$ cat src/rtl/seg_scan_pkg.sv
// Shared types and helpers for the 7-segment scan controller.
package seg_scan_pkg;

    typedef enum logic {
        GUARD = 1'b0,
        SHOW  = 1'b1
    } scan_state_e;

    localparam int unsigned BCD_W      = 4;
    localparam int unsigned MAX_DIGITS = 8;

    localparam logic [MAX_DIGITS-1:0] DIGITS_OFF = '1;

    // Bit i set when digit i and every more-significant digit are zero; digit 0 is never blanked.
    function automatic logic [MAX_DIGITS-1:0] blank_vec(
        input logic [BCD_W*MAX_DIGITS-1:0] word,
        input int unsigned                 num_digits
    );
        logic [MAX_DIGITS-1:0] blank;
        logic                  upper_zero;
        int unsigned           j;
        blank      = '0;
        upper_zero = 1'b1;
        for (int unsigned k = 0; k < MAX_DIGITS; k++) begin
            j = MAX_DIGITS - 1 - k;
            if (j < num_digits) begin
                upper_zero = upper_zero & (word[j*BCD_W +: BCD_W] == '0);
                blank[j]   = upper_zero;
            end
        end
        blank[0] = 1'b0;
        return blank;
    endfunction

endpackage

$ cat src/rtl/seg_scan_timer.sv
// Per-digit slot counter with end-of-guard and end-of-slot strobes.
module seg_scan_timer #(
    parameter int unsigned SCAN_DIV     = 50000,
    parameter int unsigned GUARD_CYCLES = 2
) (
    input  logic clk,
    input  logic rst_n,
    output logic guard_end_o,
    output logic slot_end_o,
    output logic last_next_o
);

    localparam int unsigned        CNT_W      = (SCAN_DIV > 1) ? $clog2(SCAN_DIV) : 1;
    localparam logic [CNT_W-1:0]   SLOT_LAST  = CNT_W'(SCAN_DIV - 1);
    localparam logic [CNT_W-1:0]   GUARD_LAST = CNT_W'((GUARD_CYCLES > 0) ? GUARD_CYCLES - 1 : 0);

    logic [CNT_W-1:0] cnt_q, cnt_d;

    assign slot_end_o  = (cnt_q == SLOT_LAST);
    assign guard_end_o = (GUARD_CYCLES != 0) && (cnt_q == GUARD_LAST);

    always_comb begin
        cnt_d = slot_end_o ? '0 : cnt_q + 1'b1;
    end

    // Lets the parent register strobes that must coincide with the last slot cycle.
    assign last_next_o = (cnt_d == SLOT_LAST);

    always_ff @(posedge clk or negedge rst_n) begin
        if (!rst_n) cnt_q <= '0;
        else        cnt_q <= cnt_d;
    end

endmodule

$ cat src/rtl/seven_seg_scan_controller.sv
// Multiplexed scan controller for NUM_DIGITS common-anode digits with frame-synchronous word commit.
// Optional leading-zero blanking: define SEG_SCAN_BLANK_EN.
module seven_seg_scan_controller
    import seg_scan_pkg::*;
#(
    parameter int unsigned NUM_DIGITS   = 4,
    parameter int unsigned SCAN_DIV     = 50000,
    parameter int unsigned GUARD_CYCLES = 2
) (
    input  logic                          clk,
    input  logic                          rst_n,
    input  logic                          load_valid,
    output logic                          load_ready,
    input  logic [BCD_W*NUM_DIGITS-1:0]   load_data,
    output logic [BCD_W-1:0]              bcd_out,
    output logic                          lz_out,
    output logic [NUM_DIGITS-1:0]         digit_an_n,
    output logic                          frame_done
);

    localparam int unsigned        IDX_W    = $clog2(NUM_DIGITS);
    localparam logic [IDX_W-1:0]   IDX_LAST = IDX_W'(NUM_DIGITS - 1);

    scan_state_e                  state_q, state_d;
    logic [IDX_W-1:0]             idx_q, idx_d;
    logic [BCD_W*NUM_DIGITS-1:0]  active_q, active_d, shadow_q, shadow_d;
    logic                         pending_q, pending_d;
    logic                         ready_q, ready_d;
    logic [NUM_DIGITS-1:0]        an_q, an_d;
    logic [BCD_W-1:0]             bcd_q, bcd_d;
    logic                         fd_q, fd_d;
    logic                         guard_end, slot_end, last_next;
    logic                         accept, commit;

    seg_scan_timer #(
        .SCAN_DIV     (SCAN_DIV),
        .GUARD_CYCLES (GUARD_CYCLES)
    ) u_timer (
        .clk         (clk),
        .rst_n       (rst_n),
        .guard_end_o (guard_end),
        .slot_end_o  (slot_end),
        .last_next_o (last_next)
    );

    always_comb begin
        state_d = state_q;
        idx_d   = idx_q;
        unique case (state_q)
            GUARD: if (GUARD_CYCLES == 0 || guard_end) state_d = SHOW;
            SHOW: begin
                if (slot_end) begin
                    idx_d = (idx_q == IDX_LAST) ? '0 : idx_q + 1'b1;
                    if (GUARD_CYCLES != 0) state_d = GUARD;
                end
            end
            default: state_d = GUARD;
        endcase
    end

    always_comb begin
        accept    = load_valid & ~pending_q;
        commit    = fd_q & pending_q;
        shadow_d  = accept ? load_data : shadow_q;
        active_d  = commit ? shadow_q : active_q;
        pending_d = pending_q;
        if (accept)      pending_d = 1'b1;
        else if (commit) pending_d = 1'b0;
        ready_d = ~pending_d;

        // Outputs come from next-state values so the registered pins line up with state_q;
        // active only changes at a slot boundary, so bcd holds steady across guard and show.
        an_d = DIGITS_OFF[NUM_DIGITS-1:0];
        if (state_d == SHOW) an_d[idx_d] = 1'b0;
        bcd_d = active_d[idx_d*BCD_W +: BCD_W];
        fd_d  = last_next & (idx_d == IDX_LAST);
    end

    always_ff @(posedge clk or negedge rst_n) begin
        if (!rst_n) begin
            state_q   <= GUARD;
            idx_q     <= '0;
            active_q  <= '0;
            shadow_q  <= '0;
            pending_q <= 1'b0;
            ready_q   <= 1'b1;
            an_q      <= DIGITS_OFF[NUM_DIGITS-1:0];
            bcd_q     <= '0;
            fd_q      <= 1'b0;
        end else begin
            state_q   <= state_d;
            idx_q     <= idx_d;
            active_q  <= active_d;
            shadow_q  <= shadow_d;
            pending_q <= pending_d;
            ready_q   <= ready_d;
            an_q      <= an_d;
            bcd_q     <= bcd_d;
            fd_q      <= fd_d;
        end
    end

    assign load_ready = ready_q;
    assign bcd_out    = bcd_q;
    assign digit_an_n = an_q;
    assign frame_done = fd_q;

`ifdef SEG_SCAN_BLANK_EN
    logic                          lz_q, lz_d;
    logic [BCD_W*MAX_DIGITS-1:0]   word_ext;
    logic [MAX_DIGITS-1:0]         blank_d;

    always_comb begin
        word_ext                          = '0;
        word_ext[BCD_W*NUM_DIGITS-1:0]    = active_d;
        blank_d                           = blank_vec(word_ext, NUM_DIGITS);
        lz_d                              = blank_d[idx_d];
    end

    always_ff @(posedge clk or negedge rst_n) begin
        if (!rst_n) lz_q <= 1'b0;
        else        lz_q <= lz_d;
    end

    assign lz_out = lz_q;
`else
    assign lz_out = 1'b0;
`endif

endmodule

$ cat config.mk
export PLATFORM = ihp-sg13g2
export DESIGN_NAME = seven_seg_scan_controller
export DESIGN_NICKNAME = d
export VERILOG_FILES = /design/src/rtl/seg_scan_pkg.sv /design/src/rtl/seg_scan_timer.sv /design/src/rtl/seven_seg_scan_controller.sv
export SDC_FILE = /design/constraint.sdc
export NUM_CORES = 1
export LEC_CHECK = 0
export BUFFER_PORTS_ARGS = -buffer_cell sg13g2_buf_2
export CORE_UTILIZATION = 40
export DETAILED_ROUTE_END_ITERATION = 10
export PLACE_DENSITY = 0.57
export SETUP_SLACK_MARGIN = 0.02
export SYNTH_ARGS = -nofsm -noshare
export SYNTH_HDL_FRONTEND = slang
export SYNTH_HIERARCHICAL = 1
export SYNTH_SLANG_ARGS = --single-unit
export TNS_END_PERCENT = 5
$ cat constraint.sdc
create_clock -name clk -period 3.6 [get_ports clk]
set_clock_uncertainty 0.15 [all_clocks]
set_input_delay 0.18 -clock clk [delete_from_list [all_inputs] [get_ports clk]]
set_output_delay 0.18 -clock clk [all_outputs]
set_load 0.01 [all_outputs]
==> flow_metrics.py, run 1 <==
metrics = {
    "global_routing": {
        "grt_use_total_pct": 5.34,
        "grt_max_degree": 17,
        "grt_pass1_wl_um": 12700,
        "grt_overflow_total": 0,
        "grt_pass1_vias": 2033,
        "antenna_found_initial": 0,
    },
    "detailed_routing": {
        "antenna_left": 0,
        "vias": 1811,
        "wirelength_um": 7600,
        "firstDrtPassIters": 4,
        "remaining_drc_errors": 0,
        "wl_per_cell_um": 26.6,
        "viasPerCell": 6.33,
        "drtIter0Drc": 53,
    },
    "sta": {
        "tns_ns": 0,
        "finalHoldViolations": 0,
        "rsz0062_at_grt": "no",
        "finalMaxSlewViolations": 0,
        "max_freq_mhz": 546,
        "tightest_slew_ns": 0.371,
        "relSlewSlack_pct": 85.2,
        "setup_viol": 0,
        "drv_fanout": 1,
        "fin_crit_ns": 1.83,
        "post-route-period-util_pct": 50.9,
    },
    "floorplan": {
        "die_y_um": 147,
        "taps": 0,
        "initial_core_util_pct": 41.1,
        "rows": 29,
        "die-area_um2": 21600,
        "num_io_pins": 30,
        "die_x_um": 147,
        "coreArea_um2": 12200,
    },
    "logic_synthesis": {
        "yosys-top-cells-area": "dfrbpq_1, mux2_1, xnor2_1, mux4_1, a22oi_1",
        "synth.most_common_cell": "dfrbpq_1",
        "synth.largest_area_cell": "dfrbpq_1",
        "syn_area_um2": 5010,
        "yosysSeqAreaShare_pct": 60.6,
        "syn_nets": 234,
        "synthMuxAreaShare_pct": 15.8,
        "synth_flop_cell": "dfrbpq_1",
        "synth_compound_area_share_pct": 2.60,
        "synth_xor_area_share_pct": 4.63,
        "netlist.area_leader.share_pct": 60.6,
        "ys_ff_latch": 62,
        "yosysWarnings": 4,
        "synth_cell_types": 30,
        "ys_top_cells_by_count": "dfrbpq_1, mux2_1, inv_1, xnor2_1, a22oi_1",
        "avgSynthCellArea_um2": 23.3,
        "synth_simple_gate_area_share_pct": 12.3,
        "syn_inst": 215,
        "synth_comb_area_leader": "multiplexers",
    },
    "clocking": {
        "cts_buffers": 17,
        "htreeDepth": 4,
        "cts_sinks": 62,
        "clock-root-buffer": "buf_4",
        "clk_path_buf_depth": 2,
        "cts_tree": "done",
        "insertion_delay_ns": 0.33,
        "cts_resized": 0,
        "clk_pin_slew_ns": 0.03,
    },
    "critical_path": {
        "worstSetupStartpointType": "flip-flop",
        "endpoint_kind": "flip-flop",
        "critical_path_arrival_ns": 1.88,
        "required_ns": 3.65,
        "rr_worst_depth": 7,
        "crit_type": "flip-flop to flip-flop",
        "path_max_fanout": 8,
    },
    "cells_and_area": {
        "n_fill_cell": 690,
        "drive_gt1_share_pct": 18.2,
        "fin_area_um2": 5930,
        "synthToLayoutAreaGrowth_pct": 18.3,
        "nets": 305,
        "num_antenna_cells": 0,
    },
    "status": {
        "failed_checks": "fanout limit",
        "status": "finished, violations left",
    },
    "placement": {
        "gp_congestion": 0.484,
        "place_area_um2": 5250,
        "numPortBuffers": 28,
        "hpwl_um": 5480,
    },
    "power": {
        "vdd_drop_max_v": 0.00380,
        "p_total_mw": 1.49,
        "power.density_nw_per_um2": 252,
        "p_leak_nw": 428,
    },
    "flow_run": {
        "maxCapViolations": 0,
    },
    "worst_hold_path": {
        "whs_path_depth": 3,
        "hold_path.class": "input pin to flip-flop",
    },
}
==> final cells by class <==
type                            count  area (µm²)  area share, %
Clock buffer                       17         392           6.61
Clock inverter                      2        10.9          0.184
Inverter                           13        70.8           1.19
Multi-Input combinational cell    131        1770           29.9
Sequential cell                    62        3040           51.2
Tie cell                            1        7.26          0.122
Timing Repair Buffer               60         640           10.8
==> report_power, final <==
group	internal (mW)	switching (mW)	total [mW]
sequential	0.929	0.00368	0.933
combinational	0.0202	0.0130	0.0333
clock	0.336	0.191	0.528
total	1.29	0.208	1.49
==> cell usage in the layout, fill, tap and decap left out, types with 5 or more instances in the layout <==
cell type      instances
a22oi_1               10
nor2b_1                5
inv_1                 15
xnor2_1               13
nand4_1                7
dfrbpq_1              62
dlygate4sd3_1         17
mux2_1                33
buf_8                 16
buf_1                 15
nand3_1                8
buf_2                 28
nor3_1                 6
nor2_1                 9
and2_1                 5
nand2_1                9
==> worst max-delay path, cell delays in order (launching register included) <==
cell and delay (ns):
dfrbpq_1 0.22, nor4_1 0.23, nand2b_1 0.14, nor3_2 0.24, and2_1 0.22, mux2_1 0.26
a22oi_1 0.12, nand3_1 0.11
==> state kept, by name (all words and copies together) (netlist names) <==
register,flops
active_q,16
bcd_out,4
digit_an_n,4
frame_done,1
idx_q,2
load_ready,1
pending_q,1
shadow_q,16
state_q,1
u_timer/cnt_q,16
==> cell families after synthesis <==
| kind of cell | Yosys count |
|---|---|
| compound gates | 12 |
| xor+xnor | 16 |
| buf+inv | 21 |
| flops | 62 |
| mux | 39 |
| other cells | 1 |
| simple gates | 64 |
==> per-stage QoR <==
| step | hold WS (ns) | util, % | worst slack (ns) | cells |
|---|---|---|---|---|
| floorplan | 0.116 | - | 2.03 | 215 |
| global placement | 0.135 | 43.0 | 1.90 | 250 |
| detailed placement | 0.137 | 43.0 | 1.79 | 250 |
| CTS | 0.0625 | 48.6 | 1.78 | 286 |
| global route | 0.0720 | 48.6 | 1.61 | 286 |
| finish | 0.0608 | 48.6 | 1.77 | 286 |
==> final timing paths <==
| path | slack, ns | startpoint | end |
|---|---|---|---|
| worst max-delay path | 1.77 | u_timer/cnt_q[10] | bcd_out[0] |
| worst min-delay path | 0.06 | load_valid | shadow_q[1] |
| worst max register to register | 1.77 | u_timer/cnt_q[10] | bcd_out[0] |
| worst min register to register | 0.15 | u_timer/cnt_q[13] | u_timer/cnt_q[13] |
| max in group asynchronous | 2.26 | rst_n | shadow_q[6] |
| min in group asynchronous | 0.26 | rst_n | u_timer/cnt_q[4] |
==> repair_timing <==
| item | in CTS | in global routing |
|---|---|---|
| hold buffers | 17 | 0 |
| endpoints found under the hold margin | 18 | 0 |
| setup buffers | 0 | 0 |
==> metal layers <==
| layer | global-route usage (%) | wire length [µm] |
|---|---|---|
| Metal2 | 12.8 | 3920 |
| Metal5 | 0 | 0 |
| Metal4 | 0 | 71 |
| Metal3 | 8.99 | 3610 |
No activity file was read; power rests on OpenSTA's default activity.
==> run 2: changes to the inputs <==
--- a/config.mk
+++ b/config.mk
@@ -5,10 +5,11 @@
 export SDC_FILE = /design/constraint.sdc
 export NUM_CORES = 1
 export LEC_CHECK = 0
+export ABC_AREA = 1
 export BUFFER_PORTS_ARGS = -buffer_cell sg13g2_buf_2
 export CORE_UTILIZATION = 40
 export DETAILED_ROUTE_END_ITERATION = 10
-export PLACE_DENSITY = 0.57
+export PLACE_DENSITY = 0.59
 export SETUP_SLACK_MARGIN = 0.02
 export SYNTH_ARGS = -nofsm -noshare
 export SYNTH_HDL_FRONTEND = slang
==> constraint.sdc (replaced) <==
create_clock -name clk -period 1.6 [get_ports clk]
set_clock_uncertainty 0.15 [all_clocks]
set_input_delay 0.08 -clock clk [delete_from_list [all_inputs] [get_ports clk]]
set_output_delay 0.08 -clock clk [all_outputs]
set_load 0.01 [all_outputs]
==> run 2 against run 1 <==
  * The run ends with fanout limit, setup timing unresolved
  * Design area rose by 12%
  * Flip-flop and latch count did not move
  * Synthesized cell count rose by 41%
  * Cell count rose by 48%
  * Area after synthesis rose by 4.7%
  * Total power rose by 120%
  * Register-to-register slack got worse by 1.8 ns
  * Critical path depth rose by 4
  * Global-route usage rose by 0.35 points
  * Critical path type unchanged
  * Sequential share of layout area fell by 5.4 points
  * Setup slack got worse by 1.8 ns
  * Highest routed layer unchanged
==> flow_metrics.py, run 2 <==
metrics = {
    "logic_synthesis": {
        "yosysWarnings": 4,
        "synth.largest_area_cell": "dfrbpq_1",
        "syn_nets": 322,
        "synth.most_common_cell": "dfrbpq_1",
        "synth_flop_cell": "dfrbpq_1",
        "yosys-top-cells-area": "dfrbpq_1, nand3_1, nand2_1, inv_1, nor2_1",
        "ys_ff_latch": 62,
        "avgSynthCellArea_um2": 17.3,
        "synth_cell_types": 26,
        "yosysSeqAreaShare_pct": 57.9,
        "syn_inst": 303,
        "ys_top_cells_by_count": "dfrbpq_1, nand2_1, inv_1",
        "syn_area_um2": 5250,
        "netlist.area_leader.share_pct": 57.9,
    },
    "global_routing": {
        "grt_pass1_wl_um": 14100,
        "grt_overflow_total": 0,
        "antenna_found_initial": 0,
        "grt_pass1_vias": 2453,
        "grt_max_degree": 17,
        "grt_use_total_pct": 5.69,
    },
    "cells_and_area": {
        "n_fill_cell": 705,
        "nets": 443,
        "synthToLayoutAreaGrowth_pct": 26.4,
        "num_antenna_cells": 0,
        "drive_gt1_share_pct": 20.8,
        "layout_common_cells": "dfrbpq_1, buf_1, inv_1",
        "top_regs": "active_q: 16 flops, shadow_q: 16 flops, u_timer/cnt_q: 16 flops",
        "final_common_cell": "dfrbpq_1",
    },
    "detailed_routing": {
        "firstDrtPassIters": 4,
        "wl_per_cell_um": 20.0,
        "antenna_left": 0,
        "wirelength_um": 8490,
        "viasPerCell": 5.42,
        "remaining_drc_errors": 0,
        "vias": 2299,
        "drtIter0Drc": 124,
    },
    "sta": {
        "finalMaxSlewViolations": 0,
        "drv_fanout": 1,
        "tightest_slew_ns": 0.220,
        "finalHoldViolations": 0,
        "post-route-period-util_pct": 103,
        "setup_viol": 1,
        "finalWorstSetupSlack_ns": -0.0421,
        "tns_ns": -0.0421,
        "rsz0062_at_grt": "yes",
        "fin_crit_ns": 1.64,
        "max_freq_mhz": 609,
        "relSlewSlack_pct": 91.2,
    },
    "power": {
        "vdd_drop_max_v": 0.00485,
        "power_frac_seq_pct": 62.2,
        "switchingPower_mw": 0.447,
        "power.share.clock_pct": 35.8,
        "p_total_mw": 3.28,
        "power.internal_mw": 2.84,
        "power.density_nw_per_um2": 495,
        "p_sw_share_pct": 13.6,
        "p_comb_share_pct": 2.0,
        "p_leak_nw": 409,
    },
    "clocking": {
        "clk_pin_slew_ns": 0.03,
        "cts_sinks": 62,
        "htreeDepth": 4,
        "cts_buffers": 17,
        "insertion_delay_ns": 0.33,
        "clk_path_buf_depth": 2,
        "clock-root-buffer": "buf_4",
        "cts_tree": "done",
    },
    "floorplan": {
        "die_y_um": 150,
        "die_x_um": 150,
        "coreArea_um2": 12500,
        "die-area_um2": 22400,
        "num_io_pins": 30,
        "rows": 29,
        "taps": 0,
        "initial_core_util_pct": 41.9,
    },
    "flow_run": {
        "maxCapViolations": 0,
    },
    "placement": {
        "gp_congestion": 0.486,
        "numPortBuffers": 28,
        "hpwl_um": 6210,
    },
    "critical_path": {
        "required_ns": 1.66,
        "endpoint_kind": "flip-flop",
        "path_max_fanout": 4,
        "critical_path_arrival_ns": 1.70,
        "crit_type": "flip-flop to flip-flop",
        "worstSetupStartpointType": "flip-flop",
    },
    "status": {
        "failed_checks": "fanout limit, setup timing",
        "status": "finished, violations left",
    },
    "worst_hold_path": {
        "hold_path.class": "flip-flop to flip-flop",
    },
}
==> run 2: routing by layer <==
layer	GRT usage [%]	up-vias	wire length, µm
Metal1	-	1267	-
Metal2	13.3	993	4270
Metal3	9.73	39	4000
Metal4	0.0411	0	219
Metal5	0	-	0
==> run 2: metrics by stage <==
step | cells | area [µm²] | util, % | hold slack [ns] | setup slack, ns
after CTS | 419 | 6560 | 52.4 | 0.127 | -0.00684
after global placement | 370 | 5700 | 45.5 | 0.108 | 0.0127
final | 424 | 6630 | 53.0 | 0.138 | -0.0421
after detailed placement | 370 | 5700 | 45.5 | 0.109 | -0.0397
after floorplan | 303 | 5250 | - | 0.0270 | 0.0588
after global routing | 424 | 6630 | 53.0 | 0.119 | -0.231
==> run 2: area by class of cell <==
| type | count | area [µm²] | area share (%) |
|---|---|---|---|
| inverter | 40 | 218 | 3.28 |
| multi-input combinational | 192 | 1850 | 27.8 |
| timing repair buffer | 110 | 1120 | 16.9 |
| clock inverter | 2 | 10.9 | 0.164 |
| sequential | 62 | 3040 | 45.9 |
| tie | 1 | 7.26 | 0.109 |
| clock buffer | 17 | 392 | 5.91 |
==> run 2: worst max-delay path, stage by stage (launching register included) <==
cell and delay, ns:
dfrbpq_2 0.20, nand2_2 0.07, nor2_2 0.09, nand3_1 0.15
nor3_2 0.15, nand3_1 0.15, nand2_1 0.08, nand3_1 0.11
nor3_2 0.11, nand3_1 0.08, nor2_1 0.07, nor2b_1 0.09
==> run 2: cells by family after synthesis <==
family	count (synthesis)	synth area share [%]
xor+xnor	6	1.66
compound gates	19	3.39
other cells	1	0.138
simple gates	159	26.7
flops	62	57.9
mux	8	2.77
buf+inv	48	7.50
==> run 2: what timing repair did <==
item                       4_1_cts  5_1_grt
hold buffers                    25        0
gates resized for setup          3       12
setup endpoints to repair        9       11
pin swaps                        3       10
hold endpoints to repair        29        0
cloned                           0        0
setup buffers                    5        5
==> run 2: power by group through the flow <==
stage	Clock, mW	Combinational [mW]	Sequential [mW]
6_report	1.18	0.0662	2.04
5_1_grt	1.29	0.0723	2.04
4_1_cts	1.20	0.0664	2.04
3_5_place_dp	0	0.0399	2.06
3_3_place_gp	0	0.0393	2.06
2_1_floorplan	0	0.000952	2.06
==> run 2: path summary, 6_finish.rpt <==
path / startpoint / end / slack (ns) / depth (start not counted)
min: active_q[12] / active_q[12] / 0.14 / 2
min reg2reg: active_q[12] / active_q[12] / 0.14 / 2
max: u_timer/cnt_q[0] / frame_done / -0.04 / 11
min in group asynchronous: rst_n / active_q[12] / 0.20 / 2
max reg2reg: u_timer/cnt_q[0] / frame_done / -0.04 / 11
max in group asynchronous: rst_n / u_timer/cnt_q[7] / 0.60 / 4
==> run 3: changes to the inputs <==
--- a/config.mk
+++ b/config.mk
@@ -7,9 +7,9 @@
 export LEC_CHECK = 0
 export ABC_AREA = 1
 export BUFFER_PORTS_ARGS = -buffer_cell sg13g2_buf_2
-export CORE_UTILIZATION = 40
+export CORE_UTILIZATION = 52
 export DETAILED_ROUTE_END_ITERATION = 10
-export PLACE_DENSITY = 0.59
+export PLACE_DENSITY = 0.75
 export SETUP_SLACK_MARGIN = 0.02
 export SYNTH_ARGS = -nofsm -noshare
 export SYNTH_HDL_FRONTEND = slang
==> run 3 against run 2 <==
  * The flow still finishes with violations (fanout limit, setup timing)
  * Sequential power hardly changed
  * Flip-flop and latch count stayed put
  * Setup slack worse by 0.050 ns
  * Total power is 0.22% higher
  * Critical path depth is 3 higher
  * Critical path type unchanged
  * Largest cell class unchanged
==> flow_metrics.py, run 3 (same netlist as run 2, synthesis figures left out) <==
metrics = {
    "cells_and_area": {
        "top_regs": "active_q: 16 flops, shadow_q: 16 flops, u_timer/cnt_q: 16 flops",
        "final_common_cell": "buf_1",
        "n_fill_cell": 481,
        "nets": 450,
        "num_antenna_cells": 0,
        "synthToLayoutAreaGrowth_pct": 27.1,
        "layout_common_cells": "buf_1, dfrbpq_1, inv_1, nand2_1, nand3_1",
        "drive_gt1_share_pct": 21.3,
    },
    "power": {
        "p_total_mw": 3.29,
        "vdd_drop_max_v": 0.00329,
        "p_leak_nw": 240,
        "power.density_nw_per_um2": 493,
    },
    "global_routing": {
        "grt_max_degree": 17,
        "grt_use_total_pct": 7.39,
        "antenna_found_initial": 0,
        "grt_overflow_total": 0,
        "grt_pass1_vias": 2468,
        "grt_pass1_wl_um": 14800,
    },
    "critical_path": {
        "crit_type": "flip-flop to flip-flop",
        "worstSetupStartpointType": "flip-flop",
        "critical_path_arrival_ns": 1.76,
        "r2r-end": "frame_done",
        "endpoint_kind": "flip-flop",
        "rr_worst_depth": 14,
        "rrSetupSlack_ns": -0.09,
        "required_ns": 1.66,
        "path_max_fanout": 5,
        "reg2reg_from": "u_timer/cnt_q[0]",
    },
    "sta": {
        "setup_viol": 1,
        "fin_crit_ns": 1.69,
        "relSlewSlack_pct": 90.8,
        "finalHoldViolations": 0,
        "tightest_slew_ns": 0.231,
        "tns_ns": -0.0923,
        "hold_ws_ns": 0.0122,
        "finalWorstSetupSlack_ns": -0.0923,
        "finalMaxSlewViolations": 0,
        "max_freq_mhz": 591,
        "drv_fanout": 1,
        "post-route-period-util_pct": 106,
        "rsz0062_at_grt": "yes",
    },
    "clocking": {
        "cts_buffers": 17,
        "htreeDepth": 4,
        "cts_sinks": 62,
        "cts_tree": "done",
        "clock-root-buffer": "buf_4",
        "insertion_delay_ns": 0.33,
        "clk_path_buf_depth": 2,
        "clk_pin_slew_ns": 0.03,
    },
    "detailed_routing": {
        "vias": 2419,
        "drtIter0Drc": 175,
        "firstDrtPassIters": 4,
        "antenna_left": 0,
        "wirelength_um": 9170,
        "viasPerCell": 5.61,
        "wl_per_cell_um": 21.3,
        "remaining_drc_errors": 0,
    },
    "floorplan": {
        "num_io_pins": 30,
        "die_x_um": 135,
        "die_y_um": 135,
        "die-area_um2": 18300,
        "initial_core_util_pct": 53.5,
        "rows": 26,
        "coreArea_um2": 9810,
        "taps": 0,
    },
    "status": {
        "failed_checks": "fanout limit, setup timing",
        "status": "finished, violations left",
    },
    "placement": {
        "hpwl_um": 6370,
        "gp_congestion": 0.490,
        "numPortBuffers": 28,
    },
    "worst_hold_path": {
        "hold_path.class": "input pin to asynchronous set/reset pin",
    },
    "flow_run": {
        "maxCapViolations": 0,
    },
}
## run 3: changes by cell type in the layout (fill, tap and decap cells not counted), sizes merged
cell and delta:
buf +9, dlygate4sd3 -2
## run 3: layer usage
layer	track usage, %	vias up	wire length, µm	share of wire [%]
Metal2	18.9	1060	5020	55
Metal5	0	-	0	0
Metal3	11.4	81	3790	41
Metal1	-	1278	-	-
Metal4	0.129	0	357	3.9
## run 3: critical path, cell delays in order (launching register included)
cell      delay, ns
dfrbpq_2       0.19
nand2_2        0.07
nor2_2         0.12
buf_1          0.13
nand2_1        0.06
nand2_1        0.06
nand3_1        0.11
nor2_2         0.10
nand2_2        0.07
nor2_2         0.05
nand3_1        0.12
nor3_2         0.11
nand3_1        0.08
nor2_1         0.08
nor2b_1        0.10
## run 3: stage by stage
step,cell area (µm²),setup WS (ns),utilization (%),std cells
6_report,6670,-0.0923,68.0,431
5_1_grt,6670,-0.208,68.0,431
4_1_cts,6540,-0.00495,66.7,421
3_5_place_dp,5700,-0.0270,58.1,371
3_3_place_gp,5700,0.0222,58.1,371
2_1_floorplan,5250,0.0588,-,303
## run 3: cell type report
cell class                      instances  area [µm²]  share of cell area (%)
Clock buffer                           17         392                    5.87
Clock inverter                          2        10.9                   0.163
Inverter                               40         218                    3.26
Multi-Input combinational cell        192        1850                    27.8
Sequential cell                        62        3040                    45.6
Tie cell                                1        7.26                   0.109
Timing Repair Buffer                  117        1150                    17.2
## run 3: timing repair
item / CTS / global route
setup endpoints to repair: 1 / 14
setup buffers: 8 / 10
gates resized for setup: 2 / 17
hold buffers: 23 / 0
endpoints found under the hold margin: 18 / 0
pin swaps: 7 / 9
## run 3: power breakdown
| group | internal, mW | switching, mW |
|---|---|---|
| Clock | 0.756 | 0.427 |
| Combinational | 0.0371 | 0.0284 |
| Sequential | 2.04 | 0 |
| Total | 2.84 | 0.456 |
## run 3: worst max path at each step
stage | from | to | slack, ns | cells past startpoint
6_report | u_timer/cnt_q[0] | frame_done | -0.09 | 14
5_1_grt | u_timer/cnt_q[3] | frame_done | -0.21 | 14
4_1_cts | u_timer/cnt_q[3] | frame_done | -0.005 | 13
3_5_place_dp | u_timer/cnt_q[3] | frame_done | -0.03 | 11
3_3_place_gp | u_timer/cnt_q[1] | frame_done | 0.02 | 11
2_1_floorplan | u_timer/cnt_q[1] | frame_done | 0.06 | 11
